## src/rtl/kgprisc_pkg.sv

```systemverilog
// Shared definitions for the kgprisc front end: fetch FSM states, NOP encoding, default widths.
package kgprisc_pkg;

    localparam int unsigned DEF_ADDR_W = 32;
    localparam int unsigned DEF_DATA_W = 32;

    localparam logic [DEF_DATA_W-1:0] NOP_INSTR = '0;

    typedef enum logic [1:0] {
        IDLE  = 2'd0,
        WAIT  = 2'd1,
        DRAIN = 2'd2,
        HOLD  = 2'd3
    } ifetch_state_e;

    // A memory read is outstanding in these states.
    function automatic logic is_busy(input ifetch_state_e st);
        return (st == WAIT) || (st == DRAIN);
    endfunction

endpackage

```

## src/rtl/ifetch_out_reg.sv

```systemverilog
// Decode-facing output register of the fetch stage: valid flag, instruction and its PC.
module ifetch_out_reg
    import kgprisc_pkg::*;
#(
    parameter int unsigned ADDR_W = DEF_ADDR_W,
    parameter int unsigned DATA_W = DEF_DATA_W
) (
    input  logic              clk,
    input  logic              reset,
    input  logic              i_load,
    input  logic              i_clear,
    input  logic [DATA_W-1:0] i_instr,
    input  logic [ADDR_W-1:0] i_pc,
    output logic              o_valid,
    output logic [DATA_W-1:0] o_instr,
    output logic [ADDR_W-1:0] o_pc
);

    logic              r_valid;
    logic [DATA_W-1:0] r_instr;
    logic [ADDR_W-1:0] r_pc;

    // Neither control asserted means hold; clear only drops the valid flag.
    always_ff @(posedge clk) begin
        if (reset) begin
            r_valid <= 1'b0;
            r_instr <= DATA_W'(NOP_INSTR);
            r_pc    <= '1;
        end else if (i_clear) begin
            r_valid <= 1'b0;
        end else if (i_load) begin
            r_valid <= 1'b1;
            r_instr <= i_instr;
            r_pc    <= i_pc;
        end
    end

    assign o_valid = r_valid;
    assign o_instr = r_instr;
    assign o_pc    = r_pc;

endmodule

```

## src/rtl/instr_fetch_stage.sv

```systemverilog
// Instruction fetch stage: PC handshake, single outstanding imem read, held result for decode.
// Define IFETCH_PERF_CNT_EN to add the fetch_cnt / stall_cnt performance counters.
module instr_fetch_stage
    import kgprisc_pkg::*;
#(
    parameter int unsigned ADDR_W = DEF_ADDR_W,
    parameter int unsigned DATA_W = DEF_DATA_W
) (
    input  logic              clk,
    input  logic              reset,
    input  logic [ADDR_W-1:0] pc_in,
    input  logic              pc_valid,
    output logic              pc_ready,
    input  logic              flush,
    output logic              imem_req,
    output logic [ADDR_W-1:0] imem_addr,
    input  logic              imem_ack,
    input  logic [DATA_W-1:0] imem_rdata,
    output logic              id_valid,
    input  logic              id_ready,
    output logic [DATA_W-1:0] id_instr,
    output logic [ADDR_W-1:0] id_pc
`ifdef IFETCH_PERF_CNT_EN
    ,
    output logic [31:0]       fetch_cnt,
    output logic [31:0]       stall_cnt
`endif
);

    ifetch_state_e     r_state;
    ifetch_state_e     w_state_nxt;
    logic              r_imem_req;
    logic              w_imem_req_nxt;
    logic [ADDR_W-1:0] r_imem_addr;
    logic [ADDR_W-1:0] w_imem_addr_nxt;
    logic              w_pc_ready;
    logic              w_handshake;
    logic              w_out_load;
    logic              w_out_clear;

    always_comb begin
        w_pc_ready = 1'b0;
        if (!reset && !flush) begin
            case (r_state)
                IDLE:    w_pc_ready = 1'b1;
                HOLD:    w_pc_ready = id_ready;
                default: w_pc_ready = 1'b0;
            endcase
        end
    end

    assign w_handshake = pc_valid & w_pc_ready;

    // r_imem_addr doubles as the latched fetch address reported on id_pc.
    always_comb begin
        w_state_nxt     = r_state;
        w_imem_req_nxt  = r_imem_req;
        w_imem_addr_nxt = r_imem_addr;
        w_out_load      = 1'b0;
        w_out_clear     = 1'b0;
        case (r_state)
            IDLE: begin
                if (flush) begin
                    w_out_clear = 1'b1;
                end else if (w_handshake) begin
                    w_state_nxt     = WAIT;
                    w_imem_req_nxt  = 1'b1;
                    w_imem_addr_nxt = pc_in;
                end
            end
            WAIT: begin
                if (imem_ack) begin
                    w_imem_req_nxt = 1'b0;
                    if (flush) begin
                        w_state_nxt = IDLE;
                    end else begin
                        w_out_load  = 1'b1;
                        w_state_nxt = HOLD;
                    end
                end else if (flush) begin
                    w_state_nxt = DRAIN;
                end
            end
            DRAIN: begin
                if (imem_ack) begin
                    w_imem_req_nxt = 1'b0;
                    w_state_nxt    = IDLE;
                end
            end
            HOLD: begin
                if (flush) begin
                    w_out_clear = 1'b1;
                    w_state_nxt = IDLE;
                end else if (id_ready) begin
                    w_out_clear = 1'b1;
                    if (w_handshake) begin
                        w_state_nxt     = WAIT;
                        w_imem_req_nxt  = 1'b1;
                        w_imem_addr_nxt = pc_in;
                    end else begin
                        w_state_nxt = IDLE;
                    end
                end
            end
            default: begin
                w_state_nxt    = IDLE;
                w_imem_req_nxt = 1'b0;
            end
        endcase
    end

    always_ff @(posedge clk) begin
        if (reset) begin
            r_state     <= IDLE;
            r_imem_req  <= 1'b0;
            r_imem_addr <= '0;
        end else begin
            r_state     <= w_state_nxt;
            r_imem_req  <= w_imem_req_nxt;
            r_imem_addr <= w_imem_addr_nxt;
        end
    end

    ifetch_out_reg #(
        .ADDR_W (ADDR_W),
        .DATA_W (DATA_W)
    ) u_out_reg (
        .clk     (clk),
        .reset   (reset),
        .i_load  (w_out_load),
        .i_clear (w_out_clear),
        .i_instr (imem_rdata),
        .i_pc    (r_imem_addr),
        .o_valid (id_valid),
        .o_instr (id_instr),
        .o_pc    (id_pc)
    );

    assign pc_ready  = w_pc_ready;
    assign imem_req  = r_imem_req;
    assign imem_addr = r_imem_addr;

`ifdef IFETCH_PERF_CNT_EN
    logic [31:0] r_fetch_cnt;
    logic [31:0] r_stall_cnt;

    always_ff @(posedge clk) begin
        if (reset) begin
            r_fetch_cnt <= '0;
            r_stall_cnt <= '0;
        end else begin
            if (id_valid && id_ready) begin
                r_fetch_cnt <= r_fetch_cnt + 32'd1;
            end
            if (is_busy(r_state)) begin
                r_stall_cnt <= r_stall_cnt + 32'd1;
            end
        end
    end

    assign fetch_cnt = r_fetch_cnt;
    assign stall_cnt = r_stall_cnt;
`endif

endmodule

```

## config.mk

```make
export PLATFORM = asap7
export DESIGN_NAME = instr_fetch_stage
export DESIGN_NICKNAME = d
export VERILOG_FILES = /design/src/rtl/kgprisc_pkg.sv /design/src/rtl/ifetch_out_reg.sv /design/src/rtl/instr_fetch_stage.sv
export SDC_FILE = /design/constraint.sdc
export NUM_CORES = 1
export LEC_CHECK = 0
export ABC_AREA = 1
export BUFFER_PORTS_ARGS = -buffer_cell BUFx2_ASAP7_75t_R
export CAP_MARGIN = 15
export CORE_MARGIN = 1.2
export CORE_UTILIZATION = 39
export CORNER = BC
export CTS_CLUSTER_DIAMETER = 30
export DETAILED_ROUTE_END_ITERATION = 12
export GPL_TIMING_DRIVEN = 0
export HOLD_SLACK_MARGIN = 2.0
export PLACE_DENSITY_LB_ADDON = 0.12
export SETUP_SLACK_MARGIN = 40.0
export SYNTH_ARGS = -nofsm -noshare
export SYNTH_HDL_FRONTEND = slang
export SYNTH_HIERARCHICAL = 1
export SYNTH_MINIMUM_KEEP_SIZE = 0
export SYNTH_SLANG_ARGS = --single-unit
```

## constraint.sdc

```tcl
# times in ps, capacitances in fF
create_clock -name clk -period 200 [get_ports clk]
set_input_delay 30 -clock clk [delete_from_list [all_inputs] [get_ports clk]]
set_output_delay 30 -clock clk [all_outputs]
set_load 5 [all_outputs]
```

==> results of run 1 <==
power by group through the flow:
stage                     Combinational (mW)  Clock [mW]  Sequential [mW]
after detailed placement               0.313           0            0.815
after floorplan                        0.237           0            0.814
final                                  0.438       0.507            0.786
after global placement                 0.312           0            0.815
after global routing                   0.454       0.539            0.787
after CTS                              0.413       0.517            0.785
tightest hold or removal path, delay by kind of cell:
family,cells,cell delay [ps]
buf+inv,2,23
simple gates,1,10
compound gates,1,8
state kept, by name, summed over array words and instances, names as in the netlist:
name               count
imem_addr             32
u_out_reg/o_instr     32
u_out_reg/o_pc        32
r_state                2
imem_req               1
u_out_reg/o_valid      1
through the flow:
stage / worst slack (ps) / power [mW] / utilization, % / instances
floorplan: 35.5 / 1.05 / - / 575
global placement: 21.2 / 1.13 / 50.0 / 844
detailed placement: 19.6 / 1.13 / 50.0 / 844
CTS: 12.4 / 1.71 / 58.0 / 992
global route: 3.75 / 1.78 / 60.3 / 1011
finish: 11.1 / 1.73 / 60.3 / 1011
area by class of cell:
type | instances | area share, %
Buffer | 47 | 7.71
Timing Repair Buffer | 317 | 23.5
Clock buffer | 13 | 1.62
Multi-Input combinational cell | 287 | 33.5
Timing Repair inverter | 1 | 0.0872
Inverter | 142 | 5.93
Tap cell | 102 | 2.54
Sequential cell | 100 | 24.9
Clock inverter | 2 | 0.125
per-layer routing:
| metal | wire (microns) | part of all wire, % | up-vias | GRT usage, % |
|---|---|---|---|---|
| M7 | 0 | 0 | - | 0 |
| M6 | 0 | 0 | 0 | 0 |
| M5 | 84 | 4.5 | 0 | 2.84 |
| M4 | 122 | 6.5 | 95 | 2.80 |
| M3 | 945 | 50 | 263 | 17.6 |
| M2 | 732 | 39 | 3205 | 17.3 |
| M1 | - | - | 2460 | - |
path summary, 6_finish.rpt:
check	startpoint	end	slack (ps)	cells after the start
worst min-delay path	imem_rdata[30]	u_out_reg/o_instr[30]$_SDFFE_PP0P_	9	4
worst max register to register	r_state[0]$_SDFFE_PP0P_	u_out_reg/o_pc[15]$_SDFFE_PP1P_	11	10
worst max-delay path	r_state[0]$_SDFFE_PP0P_	u_out_reg/o_pc[15]$_SDFFE_PP1P_	11	10
worst min register to register	u_out_reg/o_pc[30]$_SDFFE_PP1P_	u_out_reg/o_pc[30]$_SDFFE_PP1P_	42	3
cell usage in the layout (no fill, tap or decap), types with 2 or more instances in the layout:
| master | instances |
|---|---|
| DFFHQNx1 | 100 |
| BUFx2 | 239 |
| INVx1 | 105 |
| AO21x1 | 34 |
| BUFx4f | 3 |
| BUFx4 | 9 |
| BUFx12 | 2 |
| INVx2 | 33 |
| OAI21x1 | 68 |
| NAND3x2 | 18 |
| INVx3 | 3 |
| BUFx3 | 64 |
| AOI21x1 | 68 |
| NAND2x1 | 5 |
| BUFx12f | 40 |
| BUFx6f | 19 |
| OA21x2 | 2 |
| NAND3x1 | 81 |
| NOR2x2 | 4 |
cells by family (layout without fill, tap and decap cells):
logic type / Yosys count / count (layout)
DFF: 100 / 100
buffers and inverters: 189 / 522
AOI/OAI and AO/OA: 174 / 174
and+or+nand+nor: 111 / 112
xor gates and xnor gates: 1 / 1
what timing repair did:
action,4_1_cts,5_1_grt
setup buffers,17,18
gates resized for setup,72,64
gates cloned,19,1
setup endpoints to repair,104,133
pin swaps,50,32
hold buffers,97,0
endpoints found under the hold margin,65,0
==> flow_summary.toml, run 1 <==
[floorplanning]
die_area_sq_um = 275
ios = 169
coreArea_sq_um = 194
rows = 51
start_util_pct = 40.4
die_h_microns = 16.6
die_w_microns = 16.6

[grt]
grt_overflow = 0
grt_usage_pct = 8.38
grt_pass1_vias = 5991
grt_max_degree = 16
grt_first_pass_wirelength_microns = 2990

[routing]
drt-pass1-iter-count = 3
via_per_inst = 5.96
postRouteAntennaNets = 0
first_iter_violations = 46
dr_total_vias = 6023
drc_errors = 0
postRouteWirelength_microns = 1890
routedWlPerCell_microns = 1.86

[logic_synthesis]
synthesis.area_sq_um = 78.4
async_flop_share_pct = 0
synth_comb_area_leader = "compound AO/OA/AOI/OAI gates"
synth_fa_ha_area_share_pct = 0
yosys_most_used_dff = "DFFHQNx1"
synthesis.nets = 645
synth_top_cell_by_area = "DFFHQNx1"
synth_common_cells = "INVx1 (127), DFFHQNx1 (100), NAND3x1 (97)"
ys_types = 25
yosysSeqAreaShare_pct = 37.2
ys_warn_count = 33
synthTopCellsByArea = "DFFHQNx1 (37%), NAND3x1 (20%), AOI21x1 (10%)"
synth_compound_gate_area_share_pct = 24.7
synth_seq_cells = 100
yosysTopAreaCellShare_pct = 37.2
yosysMostFrequentCell = "INVx1"
synthCells = 575
synthSimpleGateAreaFrac_pct = 21.9
synth-xor-area-share_pct = 0.223
syn_area_per_cell_sq_um = 0.136

[timing]
max_freq_mhz = 5290
finalCritPeriodShare_pct = 94.4
max-slew-margin-rel_pct = 84.8
period_needed_ps = 189
setup_tns_ps = 0
hold_violations = 0
worst_pin_slew_ps = 48.6
rsz0062_at_grt = "true"
hold_ws_ps = 8.65
setup-violations-final = 0
slew_violations = 0
fin_skew_ps = 3.26

[finish]
regArea_sq_um = 29.2
multi_input_area_sq_um = 39.2
fin_area_sq_um = 117
nets = 975
nFillCells = 987
syn_to_final_growth_pct = 49.3
antenna_cells = 0
drive_gt1_share_pct = 48.8

[pwr]
p_per_area_mw_per_mm2 = 14800
p_int_mw = 1.24
p_sw_uw = 492
pwr-share-clk_pct = 29.3
p_sw_share_pct = 28.4
vdd_drop_max_mv = 5.41
seqPwrFrac_pct = 45.4
pwr-share-comb_pct = 25.3
power.static_leakage_nw = 84.0

[critical_path]
critPathSlowestCell = "DFFHQNx1"
arrival_ps = 226
slowest_delay_ps = 40
startpoint_type = "flop"
worstPathMaxFanout = 8
worstPathRequired_ps = 237
path_buf_inv = 6
end_kind = "flop"
cp_common_cell = "BUFx6f"
path_cells = "BUFx6f > BUFx6f > NOR2x2 > INVx2 > AOI21x1 > BUFx6f > BUFx12f > BUFx6f > OAI21x1 > NAND3x1"
criticalPathCategory = "flop to flop"
path_delay_family = "buffers and inverters"

[cts]
cts_made_buffers = 9
cts-root-buf = "BUFx4"
cts_tree = "built"
clk_latency_ps = 49
clk_pin_slew_worst_paths_ps = 22
cts_max_level = 3
clockBufferDepth = 2
cts_num_sinks = 100

[placement]
dp_hpwl_microns = 1340
io_buffers = 167
dpl_cell_area_sq_um = 97.0
globalplace.congestion = 0.555

[status]
status = "finished, final reports clean"

[run]
cap_violations = 0

[min_path]
worstHoldPathType = "input pin to flop"
(Power assumes the default switching activity.)
==> inputs of run 2 (changes only) <==
- GPL_TIMING_DRIVEN: 0 -> unset
==> flow_summary.toml, run 2 (synthesis gave the netlist of run 1 again) <==
[pwr]
p_per_area_mw_per_mm2 = 15200
vdd_drop_max_mv = 5.91
power.static_leakage_nw = 76.4
p_int_mw = 1.19
seqPwrFrac_pct = 46.8
p_sw_share_pct = 29.0
pwr-share-clk_pct = 29.5
pwr-share-comb_pct = 23.7
power_mw = 1.68
p_sw_uw = 486

[routing]
wl_m4_microns = 122
drc_errors = 0
wl_m2_microns = 807
routedWlPerCell_microns = 1.99
postRouteAntennaNets = 0
dr_total_vias = 5955
first_iter_violations = 60
drt-pass1-iter-count = 4
postRouteWirelength_microns = 1960
wl_m3_microns = 932
topRoutingLayerUsed = "M5"
via_per_inst = 6.06

[floorplanning]
start_util_pct = 40.4
ios = 169
die_area_sq_um = 275
rows = 51
die_w_microns = 16.6
die_h_microns = 16.6
coreArea_sq_um = 194

[min_path]
worstHoldPathType = "input pin to flop"
hold_start = "pc_in[27]"

[finish]
antenna_cells = 0
final_cell_mix = "BUFx2 (229), INVx1 (104), DFFHQNx1 (99)"
fin_cells = 982
final_common_cell = "BUFx2"
nets = 945
syn_to_final_growth_pct = 41.4
drive_gt1_share_pct = 46.4
final_util_pct = 57.1

[critical_path]
critPathLaunch = "reset"
r2r_slack_ps = 6
worstPathMaxFanout = 42
criticalPathCategory = "input pin to flop"
reg2reg_to = "u_out_reg/o_pc[4]$_SDFFE_PP1P_"
endpoint = "u_out_reg/o_pc[13]$_SDFFE_PP1P_"
r2r_start = "r_state[1]$_SDFFE_PP0P_"
arrival_ps = 233
reg2reg_depth = 8
startpoint_type = "input pin"
worstPathRequired_ps = 236
end_kind = "flop"

[timing]
slew_violations = 0
finalCritPeriodShare_pct = 98.8
fin_skew_ps = 4.01
setup-violations-final = 0
worst_pin_slew_ps = 153
hold_violations = 0
max-slew-margin-rel_pct = 52.3
period_needed_ps = 198
max_freq_mhz = 5060
rsz0062_at_grt = "true"

[cts]
cts-root-buf = "BUFx4"
clk_pin_slew_worst_paths_ps = 21
cts_max_level = 3
clockBufferDepth = 2
cts_num_sinks = 100
cts_made_buffers = 9
clk_latency_ps = 50
cts_tree = "built"

[placement]
dp_hpwl_microns = 1290
post-place-cells = 824
io_buffers = 168
globalplace.congestion = 0.536

[run]
cap_violations = 0

[grt]
grt_first_pass_wirelength_microns = 2920
grt_max_degree = 43
grt_usage_pct = 8.22
grt_overflow = 0
grt_pass1_vias = 5738

[status]
status = "finished, final reports clean"
-- run 2: worst min-delay path by stage --
stage	slack [ps]	endpoint	cells after the start
global placement	42	u_out_reg/o_pc[19]$_SDFFE_PP1P_	3
CTS	2	imem_addr[24]$_SDFFE_PP0P_	4
global route	2	imem_addr[27]$_SDFFE_PP0P_	4
finish	5	imem_addr[27]$_SDFFE_PP0P_	4
floorplan	31	imem_addr[30]$_SDFFE_PP0P_	2
detailed placement	42	u_out_reg/o_pc[30]$_SDFFE_PP1P_	3
-- run 2: power by group through the flow --
stage | clock [mW] | combinational (mW) | sequential [mW]
after floorplan | 0 | 0.237 | 0.814
after global placement | 0 | 0.275 | 0.815
after CTS | 0.504 | 0.341 | 0.784
after detailed placement | 0 | 0.276 | 0.815
after global routing | 0.526 | 0.414 | 0.787
final | 0.495 | 0.399 | 0.786
-- run 2: final cells by class --
type	instances	area, sq um
clock buffers	14	1.85
clock inverters	2	0.146
fillers	996	83.3
inverters	142	7.04
multi-input cells	286	37.8
flip-flops and latches	100	29.2
well taps	102	2.97
repair buffers	330	31.1
repair inverters	6	0.758
-- run 2: metal layers --
metal	GRT usage [%]	vias to the layer above
M1	-	2406
M2	18.2	3133
M3	16.2	317
M4	2.28	99
M5	3.30	0
M6	0	0
M7	0	-
-- run 2: critical path: stages --
cell     delay [ps]
BUFx2            14
BUFx6f           18
INVx3            76
NAND3x1          37
-- run 2: repair_timing --
item | 4_1_cts | 5_1_grt
pin swaps | 3 | 18
resized for setup | 33 | 111
hold buffers | 92 | 0
endpoints found under the setup margin | 111 | 133
setup buffers | 9 | 21
hold endpoints to repair | 64 | 0
cloned | 7 | 13
-- run 2: per-stage QoR --
| step | worst slack [ps] | hold WS (ps) | instance area [sq um] | setup TNS [ps] |
|---|---|---|---|---|
| floorplan | 35.5 | 31.5 | 81.9 | 0 |
| global placement | 2.01 | 42.2 | 91.9 | 0 |
| detailed placement | 2.84 | 42.5 | 91.9 | 0 |
| CTS | 6.06 | 2.27 | 104 | 0 |
| global route | -2.26 | 2.17 | 111 | -3.87 |
| finish | 2.46 | 4.70 | 111 | 0 |
==> inputs of run 3 (changes only) <==
- MAX_ROUTING_LAYER: unset -> M5
- clock period: 200 -> 240 ps (I/O delays scaled with it)
==> flow_summary.toml, run 3 (synthesis gave the netlist of run 1 again) <==
[finish]
nets = 857
antenna_cells = 0
syn_to_final_growth_pct = 25.8
final_cell_mix = "BUFx2 (221), INVx1 (125), DFFHQNx1 (98)"
nFillCells = 1008
drive_gt1_share_pct = 36.6
final_common_cell = "BUFx2"

[timing]
slew_violations = 0
worst_pin_slew_ps = 121
hold_ws_ps = 4.37
hold_violations = 0
finalCritPeriodShare_pct = 85.3
period_needed_ps = 205
fin_skew_ps = 3.35
max_freq_mhz = 4880
max-slew-margin-rel_pct = 62.1
rsz0062_at_grt = "true"
setup-violations-final = 0
setup_tns_ps = 0

[critical_path]
arrival_ps = 241
criticalPathCategory = "flop to flop"
cp_common_cell = "NAND3x1"
path_cells = "BUFx3 > AND4x2 > BUFx24 > NAND3x1 > NAND3x1"
worstPathRequired_ps = 277
worstPathMaxFanout = 64
startpoint_type = "flop"
reg2reg_depth = 5
path_delay_family = "simple AND/OR/NAND/NOR gates"
critical_path_depth = 5
slowest_delay_ps = 53
end_kind = "flop"
path_buf_inv = 2
critPathSlowestCell = "DFFHQNx2"

[floorplanning]
die_area_sq_um = 275
ios = 169
rows = 51
start_util_pct = 40.4
die_w_microns = 16.6
coreArea_sq_um = 194
die_h_microns = 16.6

[cts]
clk_latency_ps = 49
cts_num_sinks = 100
clk_pin_slew_worst_paths_ps = 22
cts-root-buf = "BUFx4"
cts_max_level = 3
cts_tree = "built"
clockBufferDepth = 2
cts_made_buffers = 9

[pwr]
vdd_drop_max_mv = 5.19
p_sw_uw = 385
power.static_leakage_nw = 62.3
power_mw = 1.34
pwr-share-clk_pct = 31.5
pwr-share-comb_pct = 19.6
p_per_area_mw_per_mm2 = 13500
p_sw_share_pct = 28.8
seqPwrFrac_pct = 48.9
p_int_uw = 950

[routing]
via_per_inst = 6.15
routedWlPerCell_microns = 1.99
drt-pass1-iter-count = 3
postRouteAntennaNets = 0
drc_errors = 0
wl_m2_microns = 733
wl_m3_microns = 822
wl_m4_microns = 129
first_iter_violations = 73
postRouteWirelength_microns = 1780
topRoutingLayerUsed = "M5"
dr_total_vias = 5501

[min_path]
worstHoldPathType = "input pin to flop"
min_path_cells = 3

[grt]
grt_first_pass_wirelength_microns = 2810
grt_pass1_vias = 5309
grt_usage_pct = 10.3
grt_overflow = 0
grt_max_degree = 69

[run]
cap_violations = 0

[placement]
dp_hpwl_microns = 1250
globalplace.congestion = 0.557
io_buffers = 168

[status]
status = "finished, final reports clean"
-- run 3: changes by cell type in the layout (fill, tap and decap cells not counted), sizes merged --
cell / delta
INV: -7
BUF: -82
CKINVDC: +1
-- run 3: worst min-delay path, cell delays in order --
cell     delay, ps
BUFx2           11
NAND3x1         13
AOI21x1          7
-- run 3: stage by stage --
stage	util (%)	instances	area [sq um]	worst slack, ps
after floorplan	-	575	78.4	63.2
after global placement	46.4	813	90.1	28.3
after detailed placement	46.4	813	90.1	26.2
after CTS	49.6	877	96.2	33.0
after global routing	50.8	894	98.6	33.2
final	50.8	894	98.6	35.2
-- run 3: worst paths after layout --
| kind | startpoint | to | slack [ps] |
|---|---|---|---|
| hold reg to reg | u_out_reg/o_valid$_SDFFE_PP0P_ | u_out_reg/o_valid$_SDFFE_PP0P_ | 42 |
| hold / removal | imem_rdata[2] | u_out_reg/o_instr[2]$_SDFFE_PP0P_ | 4 |
| setup / recovery | r_state[1]$_SDFFE_PP0P_ | u_out_reg/o_pc[11]$_SDFFE_PP1P_ | 35 |
| setup reg to reg | r_state[1]$_SDFFE_PP0P_ | u_out_reg/o_pc[11]$_SDFFE_PP1P_ | 35 |
-- run 3: power by group through the flow --
stage | Combinational, mW | Sequential, mW | Clock [mW]
floorplan | 0.177 | 0.678 | 0
global placement | 0.223 | 0.679 | 0
detailed placement | 0.224 | 0.679 | 0
CTS | 0.248 | 0.653 | 0.425
global route | 0.274 | 0.654 | 0.443
finish | 0.262 | 0.653 | 0.420
-- run 3: cell type report --
type                            count  area [sq um]  area share (%)
Clock inverter                      1         0.117           0.118
Multi-Input combinational cell    286          36.7            37.2
Tap cell                          102          2.97            3.02
Timing Repair Buffer              247          20.8            21.1
Inverter                          142          6.84            6.94
Sequential cell                   100          29.2            29.6
Timing Repair inverter              1         0.102           0.104
Clock buffer                       15          1.92            1.95
-- run 3: metal layers --
metal	global-route usage [%]	vias up
M2	17.8	2894
M1	-	2237
M5	3.33	0
M3	14.9	264
M6	-	0
M4	2.62	106
M7	-	-
-- run 3: repair_timing --
action / in CTS / in global routing
hold buffers: 38 / 13
endpoints found under the hold margin: 38 / 13
setup endpoints to repair: 99 / 75
setup buffers: 8 / 3
pin swaps: 2 / 4
gates cloned: 2 / 1
resized for setup: 2 / 12
